### config.mk
export PLATFORM = asap7
export DESIGN_NAME = sprite_fetch_sched
export DESIGN_NICKNAME = d
export VERILOG_FILES = /design/src/rtl/sprite_pkg.sv /design/src/rtl/sprite_priority_mux.sv /design/src/rtl/sprite_fetch_sched.sv
export SDC_FILE = /design/constraint.sdc
export NUM_CORES = 1
export LEC_CHECK = 0
export BUFFER_PORTS_ARGS = -buffer_cell BUFx2_ASAP7_75t_R
export CAP_MARGIN = 5
export CORE_ASPECT_RATIO = 1.25
export CORE_MARGIN = 0.5
export CORE_UTILIZATION = 40
export CORNER = TC
export DETAILED_ROUTE_END_ITERATION = 12
export SLEW_MARGIN = 15
export SYNTH_ARGS = -nofsm -noshare
export SYNTH_HDL_FRONTEND = slang
export SYNTH_SLANG_ARGS = --single-unit
### constraint.sdc
# times in ps, capacitances in fF
create_clock -name vga_clk -period 1620 [get_ports vga_clk]
set_clock_uncertainty 15 [all_clocks]
set_input_delay 162 -clock vga_clk [delete_from_list [all_inputs] [get_ports vga_clk]]
set_output_delay 162 -clock vga_clk [all_outputs]
set_load 0.5 [all_outputs]
### src/rtl/sprite_pkg.sv
// Shared timing constants and types for the sprite fetch scheduler.
package sprite_pkg;

    localparam int unsigned H_VISIBLE = 640;
    localparam int unsigned H_TOTAL   = 800;
    localparam int unsigned V_VISIBLE = 480;
    localparam int unsigned V_TOTAL   = 525;

    typedef enum logic [1:0] {StIdle, StScan, StFetch, StFinish} sched_state_t;

    typedef logic [3:0] pix_idx_t;

endpackage

### src/rtl/sprite_priority_mux.sv
// Combinational per-pixel sprite selection: lowest-indexed opaque sprite
// covering the current pixel wins.
module sprite_priority_mux
    import sprite_pkg::*;
#(
    parameter int unsigned NUM_SPRITES = 4,
    parameter int unsigned SPRITE_W    = 16
) (
    input  logic [9:0]                               draw_x_i,
    input  logic [9:0]                               draw_y_i,
    input  logic [NUM_SPRITES-1:0]                   line_valid_i,
    input  logic [NUM_SPRITES-1:0][9:0]              sprite_x_i,
    input  logic [NUM_SPRITES-1:0][SPRITE_W-1:0][3:0] line_buf_i,
    output logic [3:0]                               pix_index_o,
    output logic                                     pix_hit_o
);

    localparam int unsigned ColW = $clog2(SPRITE_W);

    logic        in_active;
    logic [10:0] col;
    pix_idx_t    pix;

    assign in_active = (draw_y_i < 10'(V_VISIBLE)) && (draw_x_i < 10'(H_VISIBLE));

    always_comb begin
        pix_index_o = '0;
        pix_hit_o   = 1'b0;
        col         = '0;
        pix         = '0;
        // Walk from lowest priority upward so the lowest index overwrites.
        for (int i = NUM_SPRITES - 1; i >= 0; i--) begin
            col = {1'b0, draw_x_i} - {1'b0, sprite_x_i[i]};
            pix = line_buf_i[i][col[ColW-1:0]];
            if (in_active && line_valid_i[i] && (col < 11'(SPRITE_W)) && (pix != '0)) begin
                pix_index_o = pix;
                pix_hit_o   = 1'b1;
            end
        end
    end

endmodule

### src/rtl/sprite_fetch_sched.sv
// Sprite ROM fetch scheduler: fills per-sprite line buffers during hblank and
// emits the registered, priority-resolved sprite pixel during active video.
module sprite_fetch_sched
    import sprite_pkg::*;
#(
    parameter int unsigned NUM_SPRITES = 4,
    parameter int unsigned SPRITE_W    = 16,
    parameter int unsigned SPRITE_H    = 16,
    parameter int unsigned FRAME_W     = 4,
    parameter int unsigned ROM_AW      = 15
) (
    input  logic                              vga_clk,
    input  logic                              reset,
    input  logic [9:0]                        DrawX,
    input  logic [9:0]                        DrawY,
    input  logic [NUM_SPRITES-1:0]            sprite_en,
    input  logic [NUM_SPRITES-1:0][9:0]       sprite_x,
    input  logic [NUM_SPRITES-1:0][9:0]       sprite_y,
    input  logic [NUM_SPRITES-1:0][FRAME_W-1:0] sprite_frame,
    output logic [ROM_AW-1:0]                 rom_addr,
    input  logic [3:0]                        rom_q,
    output logic [3:0]                        pix_index,
    output logic                              pix_hit,
    output logic                              fetch_busy,
    output logic                              overrun
);

    localparam int unsigned IdxW = $clog2(NUM_SPRITES);
    localparam int unsigned ColW = $clog2(SPRITE_W);
    localparam int unsigned RowW = $clog2(SPRITE_H);

    sched_state_t             state_q, state_d;
    logic [IdxW-1:0]          idx_q, idx_d;
    logic [ColW-1:0]          col_q, col_d;
    logic [RowW-1:0]          row_q, row_d;
    logic [NUM_SPRITES-1:0]   line_valid_q, line_valid_d;
    logic                     overrun_q, overrun_d;
    logic                     cap_valid_q, cap_valid_d;
    logic [IdxW-1:0]          cap_idx_q;
    logic [ColW-1:0]          cap_col_q;
    pix_idx_t                 pix_index_q;
    logic                     pix_hit_q;
    logic [NUM_SPRITES-1:0][SPRITE_W-1:0][3:0] line_buf_q;

    logic [9:0]  next_y;
    logic [10:0] row_full;
    logic        row_visible;
    logic        last_idx;
    logic        abort;
    pix_idx_t    mux_index;
    logic        mux_hit;

    assign next_y      = (DrawY == 10'(V_TOTAL - 1)) ? '0 : DrawY + 10'd1;
    assign row_full    = {1'b0, next_y} - {1'b0, sprite_y[idx_q]};
    assign row_visible = sprite_en[idx_q] && (row_full < 11'(SPRITE_H));
    assign last_idx    = (idx_q == IdxW'(NUM_SPRITES - 1));
    // A fetch still running when the next line starts is abandoned.
    assign abort       = (state_q != StIdle) && (DrawX == '0);

    always_comb begin
        state_d      = state_q;
        idx_d        = idx_q;
        col_d        = col_q;
        row_d        = row_q;
        line_valid_d = line_valid_q;
        overrun_d    = 1'b0;
        cap_valid_d  = 1'b0;
        rom_addr     = '0;
        if (abort) begin
            state_d   = StIdle;
            overrun_d = 1'b1;
            for (int i = 0; i < NUM_SPRITES; i++) begin
                if (IdxW'(i) >= idx_q) line_valid_d[i] = 1'b0;
            end
        end else begin
            unique case (state_q)
                StIdle: begin
                    if (DrawX == 10'(H_VISIBLE)) begin
                        if (next_y < 10'(V_VISIBLE)) begin
                            state_d = StScan;
                            idx_d   = '0;
                        end else begin
                            line_valid_d = '0;
                        end
                    end
                end
                StScan: begin
                    line_valid_d[idx_q] = row_visible;
                    if (row_visible) begin
                        col_d   = '0;
                        row_d   = row_full[RowW-1:0];
                        state_d = StFetch;
                    end else if (last_idx) begin
                        state_d = StFinish;
                    end else begin
                        idx_d = idx_q + IdxW'(1);
                    end
                end
                StFetch: begin
                    rom_addr    = ROM_AW'(32'(sprite_frame[idx_q]) * (SPRITE_W * SPRITE_H)
                                          + 32'(row_q) * SPRITE_W + 32'(col_q));
                    cap_valid_d = 1'b1;
                    col_d       = col_q + ColW'(1);
                    if (col_q == ColW'(SPRITE_W - 1)) begin
                        if (last_idx) begin
                            state_d = StFinish;
                        end else begin
                            idx_d   = idx_q + IdxW'(1);
                            state_d = StScan;
                        end
                    end
                end
                StFinish: state_d = StIdle;
                default:  state_d = StIdle;
            endcase
        end
    end

    always_ff @(posedge vga_clk) begin
        if (reset) begin
            state_q      <= StIdle;
            idx_q        <= '0;
            col_q        <= '0;
            row_q        <= '0;
            line_valid_q <= '0;
            overrun_q    <= 1'b0;
            cap_valid_q  <= 1'b0;
            pix_index_q  <= '0;
            pix_hit_q    <= 1'b0;
        end else begin
            state_q      <= state_d;
            idx_q        <= idx_d;
            col_q        <= col_d;
            row_q        <= row_d;
            line_valid_q <= line_valid_d;
            overrun_q    <= overrun_d;
            cap_valid_q  <= cap_valid_d;
            pix_index_q  <= mux_index;
            pix_hit_q    <= mux_hit;
        end
    end

    // ROM data lands one cycle after its address; the tag tracks where it goes.
    always_ff @(posedge vga_clk) begin
        cap_idx_q <= idx_q;
        cap_col_q <= col_q;
        if (!reset && cap_valid_q && !abort) begin
            line_buf_q[cap_idx_q][cap_col_q] <= rom_q;
        end
    end

    sprite_priority_mux #(
        .NUM_SPRITES (NUM_SPRITES),
        .SPRITE_W    (SPRITE_W)
    ) u_mux (
        .draw_x_i     (DrawX),
        .draw_y_i     (DrawY),
        .line_valid_i (line_valid_q),
        .sprite_x_i   (sprite_x),
        .line_buf_i   (line_buf_q),
        .pix_index_o  (mux_index),
        .pix_hit_o    (mux_hit)
    );

    assign pix_index  = pix_index_q;
    assign pix_hit    = pix_hit_q;
    assign fetch_busy = (state_q != StIdle);
    assign overrun    = overrun_q;

endmodule

==> results of run 1 <==
[cell usage in the layout, fill, tap and decap left out, types with 5 or more instances in the layout]
| master | netlist | final |
|---|---|---|
| OA211x2 | 119 | 119 |
| XOR2x2 | 18 | 18 |
| FAx1 | 10 | 10 |
| OR5x1 | 10 | 10 |
| XNOR2x2 | 55 | 55 |
| NAND3x1 | 7 | 7 |
| NAND2x1 | 90 | 90 |
| DFFHQNx1 | 285 | 284 |
| AO32x1 | 7 | 7 |
| AO221x1 | 13 | 13 |
| BUFx3 | 2 | 9 |
| MAJx2 | 31 | 31 |
| AND2x2 | 220 | 220 |
| BUFx2 | 111 | 145 |
| OAI21x1 | 22 | 22 |
| AO21x1 | 340 | 340 |
| OR2x2 | 28 | 28 |
| INVx3 | 0 | 5 |
| AOI21x1 | 17 | 17 |
| NOR2x1 | 285 | 285 |
| AOI211x1 | 9 | 9 |
| AO211x2 | 11 | 11 |
| INVx1 | 150 | 150 |
| OR4x1 | 16 | 16 |
| AND3x1 | 35 | 35 |
| OA31x2 | 24 | 24 |
| OA21x2 | 30 | 30 |
| OR3x1 | 62 | 62 |
| AND4x1 | 24 | 24 |
| BUFx16f | 0 | 14 |
| AOI221x1 | 7 | 7 |
[worst max-delay path, delay by kind of cell]
kind	cells	cell delay [ps]
buf+inv	4	187
compound gates	5	168
fa+ha+maj	2	197
simple gates	5	165
[final timing paths]
check,start,end,cells after the start
worst max-delay path,DrawX[0],pix_index[1],16
worst min-delay path,col_q[3],cap_col_q[3],1
worst max register to register,idx_q[1],row_q[2],12
worst min register to register,col_q[3],cap_col_q[3],1
[synth_stat cells, types with 3 or more instances]
master    count
BUFx8         4
OR5x1        10
OR2x2        28
OA21x2       30
FAx1         10
XOR2x2       18
AO22x1        3
NAND3x1       7
AND4x1       24
OAI21x1      22
MAJx2        31
OA31x2       24
AO211x2      11
BUFx4f        3
BUFx2       111
NOR2x1      285
AOI211x1      9
OR2x4         3
INVx1       150
OR4x1        16
BUFx6f        7
AND2x2      220
AND3x1       35
OA211x2     119
AOI221x1      7
AO32x1        7
OR3x1        62
AO21x1      340
AND4x2        3
NAND2x1      90
DFFHQNx1    285
XNOR2x2      55
AO221x1      13
AOI21x1      17
[power by group through the flow]
stage | logic [mW] | registers (mW) | clock network (mW)
finish | 0.0966 | 0.208 | 0.156
global route | 0.100 | 0.208 | 0.163
CTS | 0.0964 | 0.208 | 0.157
detailed placement | 0.0961 | 0.215 | 0
global placement | 0.0956 | 0.215 | 0
floorplan | 0.0809 | 0.215 | 0
[metrics by stage]
stage | setup WS [ps] | util [%] | area [µm²] | hold slack [ps] | cells
after global routing | 764 | 42.6 | 270 | 47.6 | 2346
after CTS | 790 | 42.6 | 270 | 46.7 | 2346
after floorplan | 877 | - | 257 | 42.8 | 2085
final | 784 | 42.6 | 270 | 44.0 | 2346
after detailed placement | 701 | 41.6 | 263 | 49.6 | 2317
after global placement | 730 | 41.6 | 263 | 48.7 | 2317
[flip-flops by register name (all words and copies together), names as in the netlist, 2 cells and up]
register / flops
line_buf_q: 256
cap_col_q: 4
col_q: 4
line_valid_q: 4
pix_index: 4
row_q: 4
cap_idx_q: 2
idx_q: 2
state_q: 2
[cells by family (layout without fill, tap and decap cells)]
group	after synthesis	after routing	synth area share [%]
adders and majority gates	43	43	2.50
xor gates and xnor gates	74	74	4.63
buffers and inverters	280	333	6.70
DFF	285	285	32.4
and+or+nand+nor	790	790	27.8
AOI/OAI and AO/OA	610	610	25.9
other	1	3	0.0171
[layout make-up]
type	count	area, µm²	area share [%]
Multi-Input combinational cell	1517	156	57.8
Sequential cell	285	83.1	30.8
Tap cell	208	6.07	2.25
Inverter	151	6.62	2.45
Clock inverter	5	0.365	0.135
Clock buffer	24	6.20	2.30
Tie cell	3	0.131	0.0486
Timing Repair Buffer	153	11.3	4.18
[metal layers]
layer	track usage [%]	vias up	part of all wire [%]
M2	23.9	9992	40
M4	2.00	100	7.4
M6	0	0	0
M3	22.5	838	51
M1	-	7151	-
M5	1.56	0	1.8
M7	0	-	0
==> results_dict.tcl, run 1 <==
set metrics [dict create \
    place_hpwl_um 4420 \
    rsz0062_at_grt "false" \
    start_util_pct 40.5 \
    wl_um 6080 \
    netlist_area_um2 256 \
    wl_m4_um 449 \
    cts_root_buffer "BUFx8" \
    start_kind "input port" \
    grt_pass1_wl_um 9160 \
    pwr-share-clk_pct 33.8 \
    crit_arrival_ps 889 \
    maxSlewViolCount 0 \
    crit_type "input port to flip-flop" \
    hold_class "flip-flop to flip-flop" \
    avgSynthCellArea_um2 0.123 \
    clock_latency_ps 88 \
    power.total_mw 0.460 \
    crit_required_ps 1673 \
    area_delta_synth_final_pct 5.24 \
    m3_length_um 3100 \
    status "complete, no violations" \
    r2r_slack_ps 911 \
    antenna_cells 0 \
    crit_top_cell "INVx1" \
    fill_cells 3128 \
    layout_min_cycle_time_ps 836 \
    ios 148 \
    grt_max_degree 65 \
    cts_sinks 285 \
    synth_top_area_share_pct 32.4 \
    htree_num_levels 1 \
    core_um2 634 \
    combPwrFrac_pct 21.0 \
    ctsHoldBuffers 0 \
    cts_buffers 17 \
    drv_cap 0 \
    pwr_density_cell_nw_per_um2 1710 \
    grt_use_total_pct 10.4 \
    yosysWarnings 1 \
    cp_cell_sequence "BUFx2 > INVx1 > NAND2x1 > FAx1 > INVx1 > FAx1 > INVx1 > OA31x2 > AO221x1 > OA31x2 > AND4x1 > OR4x1 > OR3x1 > OA211x2 > OR3x1 > AOI21x1" \
    cts.reportedPaths.clkPinSlew_ps 16 \
    place_congestion 0.590 \
    min_period_over_period_pct 51.6 \
    finalSetupViolCount 0 \
    vias 18100 \
    ys_ff_latch 285 \
    drt_iter0_drc 423 \
    placementRows 104 \
    crit_path_max_fanout 13 \
    drc 0 \
    port_buffers 144 \
    synthCells 2083 \
    clockBufferDepth 3 \
    die_w_um 23.6 \
    grt_pass1_vias 16600 \
    crit_path_end_kind "flip-flop" \
    synth_area_leader_cell "DFFHQNx1" \
    yosysUniqueCellTypes 51 \
    die_area_um2 693 \
    power_frac_seq_pct 45.2 \
    overflow 0 \
    power_leakage_nw 245 \
    synthFlopType "DFFHQNx1" \
    slowest_delay_ps 169 \
    drive_gt1_share_pct 34.4 \
    p_int_mw 0.335 \
    p_switching_mw 0.126 \
    drt-m2-wl_um 2420 \
    synthArstFlopShare_pct 0 \
    ir_drop_v 0.000714 \
    worstMarginPinSlew_ps 245 \
    max_freq_mhz 1200 \
    postCtsSetupBuffers 0 \
    final_nets 2264 \
    dr.pass1.iters 4 \
    dieHeight_um 29.3 \
    cp_slowest_cell "FAx1" \
    switching_share_pct 27.3 \
    cts_resized 0 \
    setup-tns-final_ps 0 \
    wire_per_inst_um 2.59 \
    synthTopCellsByArea "DFFHQNx1 32%, AO21x1 12%, NOR2x1 9.7%" \
    finalHoldViolations 0 \
    cts_tree "done" \
    seq_area_frac_synth_pct 32.4 \
    vias_per_cell 7.71 \
    ant_nets 0 \
    slew_headroom_pct 23.6 \
]
No activity file was read; power rests on OpenSTA's default activity.
==> run 2, diff against run 1 <==
==> constraint.sdc (replaced) <==
# times in ps, capacitances in fF
create_clock -name vga_clk -period 830 [get_ports vga_clk]
set_clock_uncertainty 15 [all_clocks]
set_input_delay 83 -clock vga_clk [delete_from_list [all_inputs] [get_ports vga_clk]]
set_output_delay 83 -clock vga_clk [all_outputs]
set_load 0.5 [all_outputs]
==> results_dict.tcl, run 2 (same netlist as run 1, synthesis figures left out) <==
set metrics [dict create \
    status "complete, no violations" \
    regArea_um2 83.1 \
    hold_class "input port to flip-flop" \
    setup-tns-final_ps 0 \
    largest_register_ffs 256 \
    finalHoldViolations 0 \
    die_w_um 23.6 \
    cts_resized 0 \
    postCtsSetupBuffers 0 \
    cts_tree "done" \
    die_area_um2 693 \
    final_cell_mix "340 x AO21x1, 285 x NOR2x1, 284 x DFFHQNx1" \
    crit_path_max_fanout 13 \
    fill_cells 3078 \
    drt_iter0_drc 436 \
    worstMarginPinSlew_ps 248 \
    start_kind "input port" \
    core_um2 634 \
    min_period_over_period_pct 91.7 \
    grt_max_degree 65 \
    drive_gt1_share_pct 34.5 \
    wl_m4_um 423 \
    final_nets 2266 \
    wire_per_inst_um 2.61 \
    ant_nets 0 \
    multiInputGateArea_um2 156 \
    maxSlewViolCount 0 \
    drv_cap 0 \
    power_leakage_nw 245 \
    vias_per_cell 7.75 \
    wl_um 6130 \
    area_delta_synth_final_pct 5.50 \
    layout_min_cycle_time_ps 761 \
    crit_top_cell "INVx1" \
    pwr_density_cell_nw_per_um2 3300 \
    cts_root_buffer "BUFx8" \
    ios 148 \
    crit_arrival_ps 814 \
    cts.reportedPaths.clkPinSlew_ps 19 \
    drc 0 \
    fin_area_um2 271 \
    place_hpwl_um 4480 \
    power.total_mw 0.894 \
    max_freq_mhz 1310 \
    antenna_cells 0 \
    m3_length_um 3170 \
    crit_required_ps 883 \
    vias 18200 \
    cts_sinks 285 \
    cp_cell_sequence "BUFx2 > INVx1 > NAND2x1 > FAx1 > INVx1 > FAx1 > INVx1 > OA31x2 > AO221x1 > OA31x2 > AND4x1 > OR4x1 > OR3x1 > OA211x2 > OR3x1 > AOI21x1" \
    grt_use_total_pct 10.5 \
    dr.pass1.iters 4 \
    placed_area_um2 264 \
    ctsHoldBuffers 0 \
    regMostFlops "line_buf_q" \
    ir_drop_v 0.00137 \
    overflow 0 \
    grt_pass1_vias 16500 \
    dieHeight_um 29.3 \
    drt-m2-wl_um 2430 \
    cp_top_family "adder cells" \
    finalSetupViolCount 0 \
    crit_type "input port to flip-flop" \
    rsz0062_at_grt "false" \
    htree_num_levels 1 \
    slew_headroom_pct 22.4 \
    place_congestion 0.587 \
    cts_buffers 17 \
    cp_slowest_cell "FAx1" \
    placementRows 104 \
    grt_pass1_wl_um 9190 \
    clock_latency_ps 87 \
    crit_path_end_kind "flip-flop" \
    final_common_cell "AO21x1" \
    cp_num_buf_inv 4 \
    port_buffers 144 \
    clockBufferDepth 3 \
    slowest_delay_ps 171 \
    start_util_pct 40.5 \
]
==> run 2: layer usage <==
layer  vias up  share of wire [%]  track usage (%)
M7           -                  0                0
M6           0                  0                0
M5           0                1.7             1.56
M4          87                6.9             1.41
M3         868                 52             23.0
M2       10100                 40             24.3
M1        7155                  -                -
==> run 2: metrics by stage <==
stage / cells / setup WS [ps] / hold slack (ps) / util (%)
after floorplan: 2085 / 166 / 42.8 / -
after global placement: 2319 / 6.46 / 48.9 / 41.6
after detailed placement: 2319 / -15.4 / 51.1 / 41.6
after CTS: 2347 / 74.2 / 13.8 / 42.7
after global routing: 2347 / 50.8 / 14.9 / 42.7
final: 2347 / 69.0 / 17.7 / 42.7
==> run 2: area by class of cell <==
| cell class | count | area share [%] |
|---|---|---|
| clock buffers | 23 | 2.16 |
| clock inverters | 5 | 0.442 |
| inverters | 151 | 2.45 |
| multi-input cells | 1517 | 57.7 |
| flip-flops and latches | 285 | 30.7 |
| well taps | 208 | 2.24 |
| tie cells | 3 | 0.0485 |
| repair buffers | 155 | 4.24 |
==> run 2: power breakdown <==
part | leakage [nW] | internal, mW | switching, mW
clock | 9.70 | 0.151 | 0.149
combinational | 175 | 0.0899 | 0.0989
sequential | 60.6 | 0.406 | 0.000272
==> run 2: final timing paths <==
kind	startpoint	to	slack, ps	depth (start not counted)
worst max-delay path	DrawX[0]	pix_index[0]	69	16
worst min-delay path	reset	idx_q[0]	18	2
worst max register to register	idx_q[0]	row_q[0]	212	12
worst min register to register	col_q[3]	cap_col_q[3]	45	1
==> run 3, diff against run 2 <==
==> constraint.sdc (replaced) <==
# times in ps, capacitances in fF
create_clock -name vga_clk -period 780 [get_ports vga_clk]
set_clock_uncertainty 15 [all_clocks]
set_input_delay 78 -clock vga_clk [delete_from_list [all_inputs] [get_ports vga_clk]]
set_output_delay 78 -clock vga_clk [all_outputs]
set_load 0.5 [all_outputs]
==> results_dict.tcl, run 3 (same netlist as run 1, synthesis figures left out) <==
set metrics [dict create \
    status "complete, no violations" \
    dieHeight_um 29.3 \
    start_kind "flip-flop" \
    finalSetupViolCount 0 \
    maxSlewViolCount 0 \
    rsz0062_at_grt "false" \
    setup-tns-final_ps 0 \
    hold_class "input port to flip-flop" \
    drt_iter0_drc 452 \
    die_w_um 23.6 \
    cts_root_buffer "BUFx8" \
    place_congestion 0.586 \
    regMostFlops "line_buf_q" \
    cts_resized 0 \
    overflow 0 \
    drc 0 \
    layout_min_cycle_time_ps 598 \
    max_freq_mhz 1670 \
    min_period_over_period_pct 76.6 \
    grt_max_degree 65 \
    place_hpwl_um 4490 \
    final_cell_mix "340 x AO21x1, 285 x NOR2x1, 284 x DFFHQNx1" \
    placed_area_um2 264 \
    antenna_cells 0 \
    die_area_um2 693 \
    worstMarginPinSlew_ps 221 \
    power_leakage_nw 246 \
    crit_arrival_ps 657 \
    core_um2 634 \
    cts_buffers 17 \
    ant_nets 0 \
    slew_headroom_pct 31.0 \
    wl_um 6140 \
    port_buffers 144 \
    ir_drop_v 0.00154 \
    ios 148 \
    final_nets 2270 \
    vias_per_cell 7.79 \
    cts_tree "done" \
    hold_slack_ps 7.73 \
    drv_cap 0 \
    placementRows 104 \
    postCtsSetupBuffers 0 \
    grt_pass1_vias 16900 \
    crit_path_max_fanout 22 \
    start_util_pct 40.5 \
    crit_required_ps 839 \
    crit_path_end_kind "flip-flop" \
    finalHoldViolations 0 \
    htree_num_levels 1 \
    cts_sinks 285 \
    wire_per_inst_um 2.61 \
    ctsHoldBuffers 0 \
    drive_gt1_share_pct 34.6 \
    area_delta_synth_final_pct 5.77 \
    grt_use_total_pct 10.5 \
    cts.reportedPaths.clkPinSlew_ps 20 \
    dr.pass1.iters 4 \
    clockBufferDepth 3 \
    pwr_density_cell_nw_per_um2 3560 \
    vias 18300 \
    clock_latency_ps 89 \
    crit_type "flip-flop to flip-flop" \
    grt_pass1_wl_um 9230 \
    final_common_cell "AO21x1" \
    largest_register_ffs 256 \
    fin_area_um2 271 \
]
## run 3: layout make-up
class	count	area (µm²)
timing repair buffer	159	11.8
fill	3207	363
sequential	285	83.1
clock inverter	7	1.47
tap	208	6.07
multi-input combinational	1517	156
inverter	151	6.62
clock buffer	22	5.92
tie	3	0.131
## run 3: power by group
| group | internal, mW | switching [mW] | total, mW | leakage, nW |
|---|---|---|---|---|
| Clock | 0.166 | 0.166 | 0.332 | 10.3 |
| Combinational | 0.0960 | 0.105 | 0.201 | 175 |
| Sequential | 0.431 | 0.000291 | 0.431 | 60.6 |
## run 3: final timing paths
path	from	to	slack, ps	cells after the start
worst max-delay path	idx_q[1]	row_q[3]	182	13
worst min-delay path	reset	pix_hit	8	2
worst max register to register	idx_q[1]	row_q[3]	182	13
worst min register to register	col_q[3]	cap_col_q[3]	43	1
## run 3: routing by layer
metal  vias to the layer above  track usage (%)  wire length (µm)
M1                        7162                -                 -
M2                       10100             24.2              2410
M3                         971             22.3              3070
M4                         110             1.98               488
M5                           0             2.16               168
M6                           0                0                 0
M7                           -                0                 0
## run 3: metrics by stage
stage / total power, mW / util (%) / std cells / worst slack [ps]
floorplan: 0.614 / - / 2085 / 121
global placement: 0.646 / 41.6 / 2323 / 127
detailed placement: 0.647 / 41.6 / 2323 / 125
CTS: 0.967 / 42.8 / 2352 / 186
global route: 0.985 / 42.8 / 2352 / 160
finish: 0.965 / 42.8 / 2352 / 182
## run 3: critical path, stage by stage, from the launching register on
cell	delay [ps]
DFFHQNx1	51
BUFx3	40
INVx1	53
BUFx3	46
AO211x2	32
NAND2x1	41
AND5x1	51
OR3x1	28
AOI22x1	28
NAND3x1	28
AOI221x1	40
NAND2x2	50
OR2x4	44
OA211x2	27
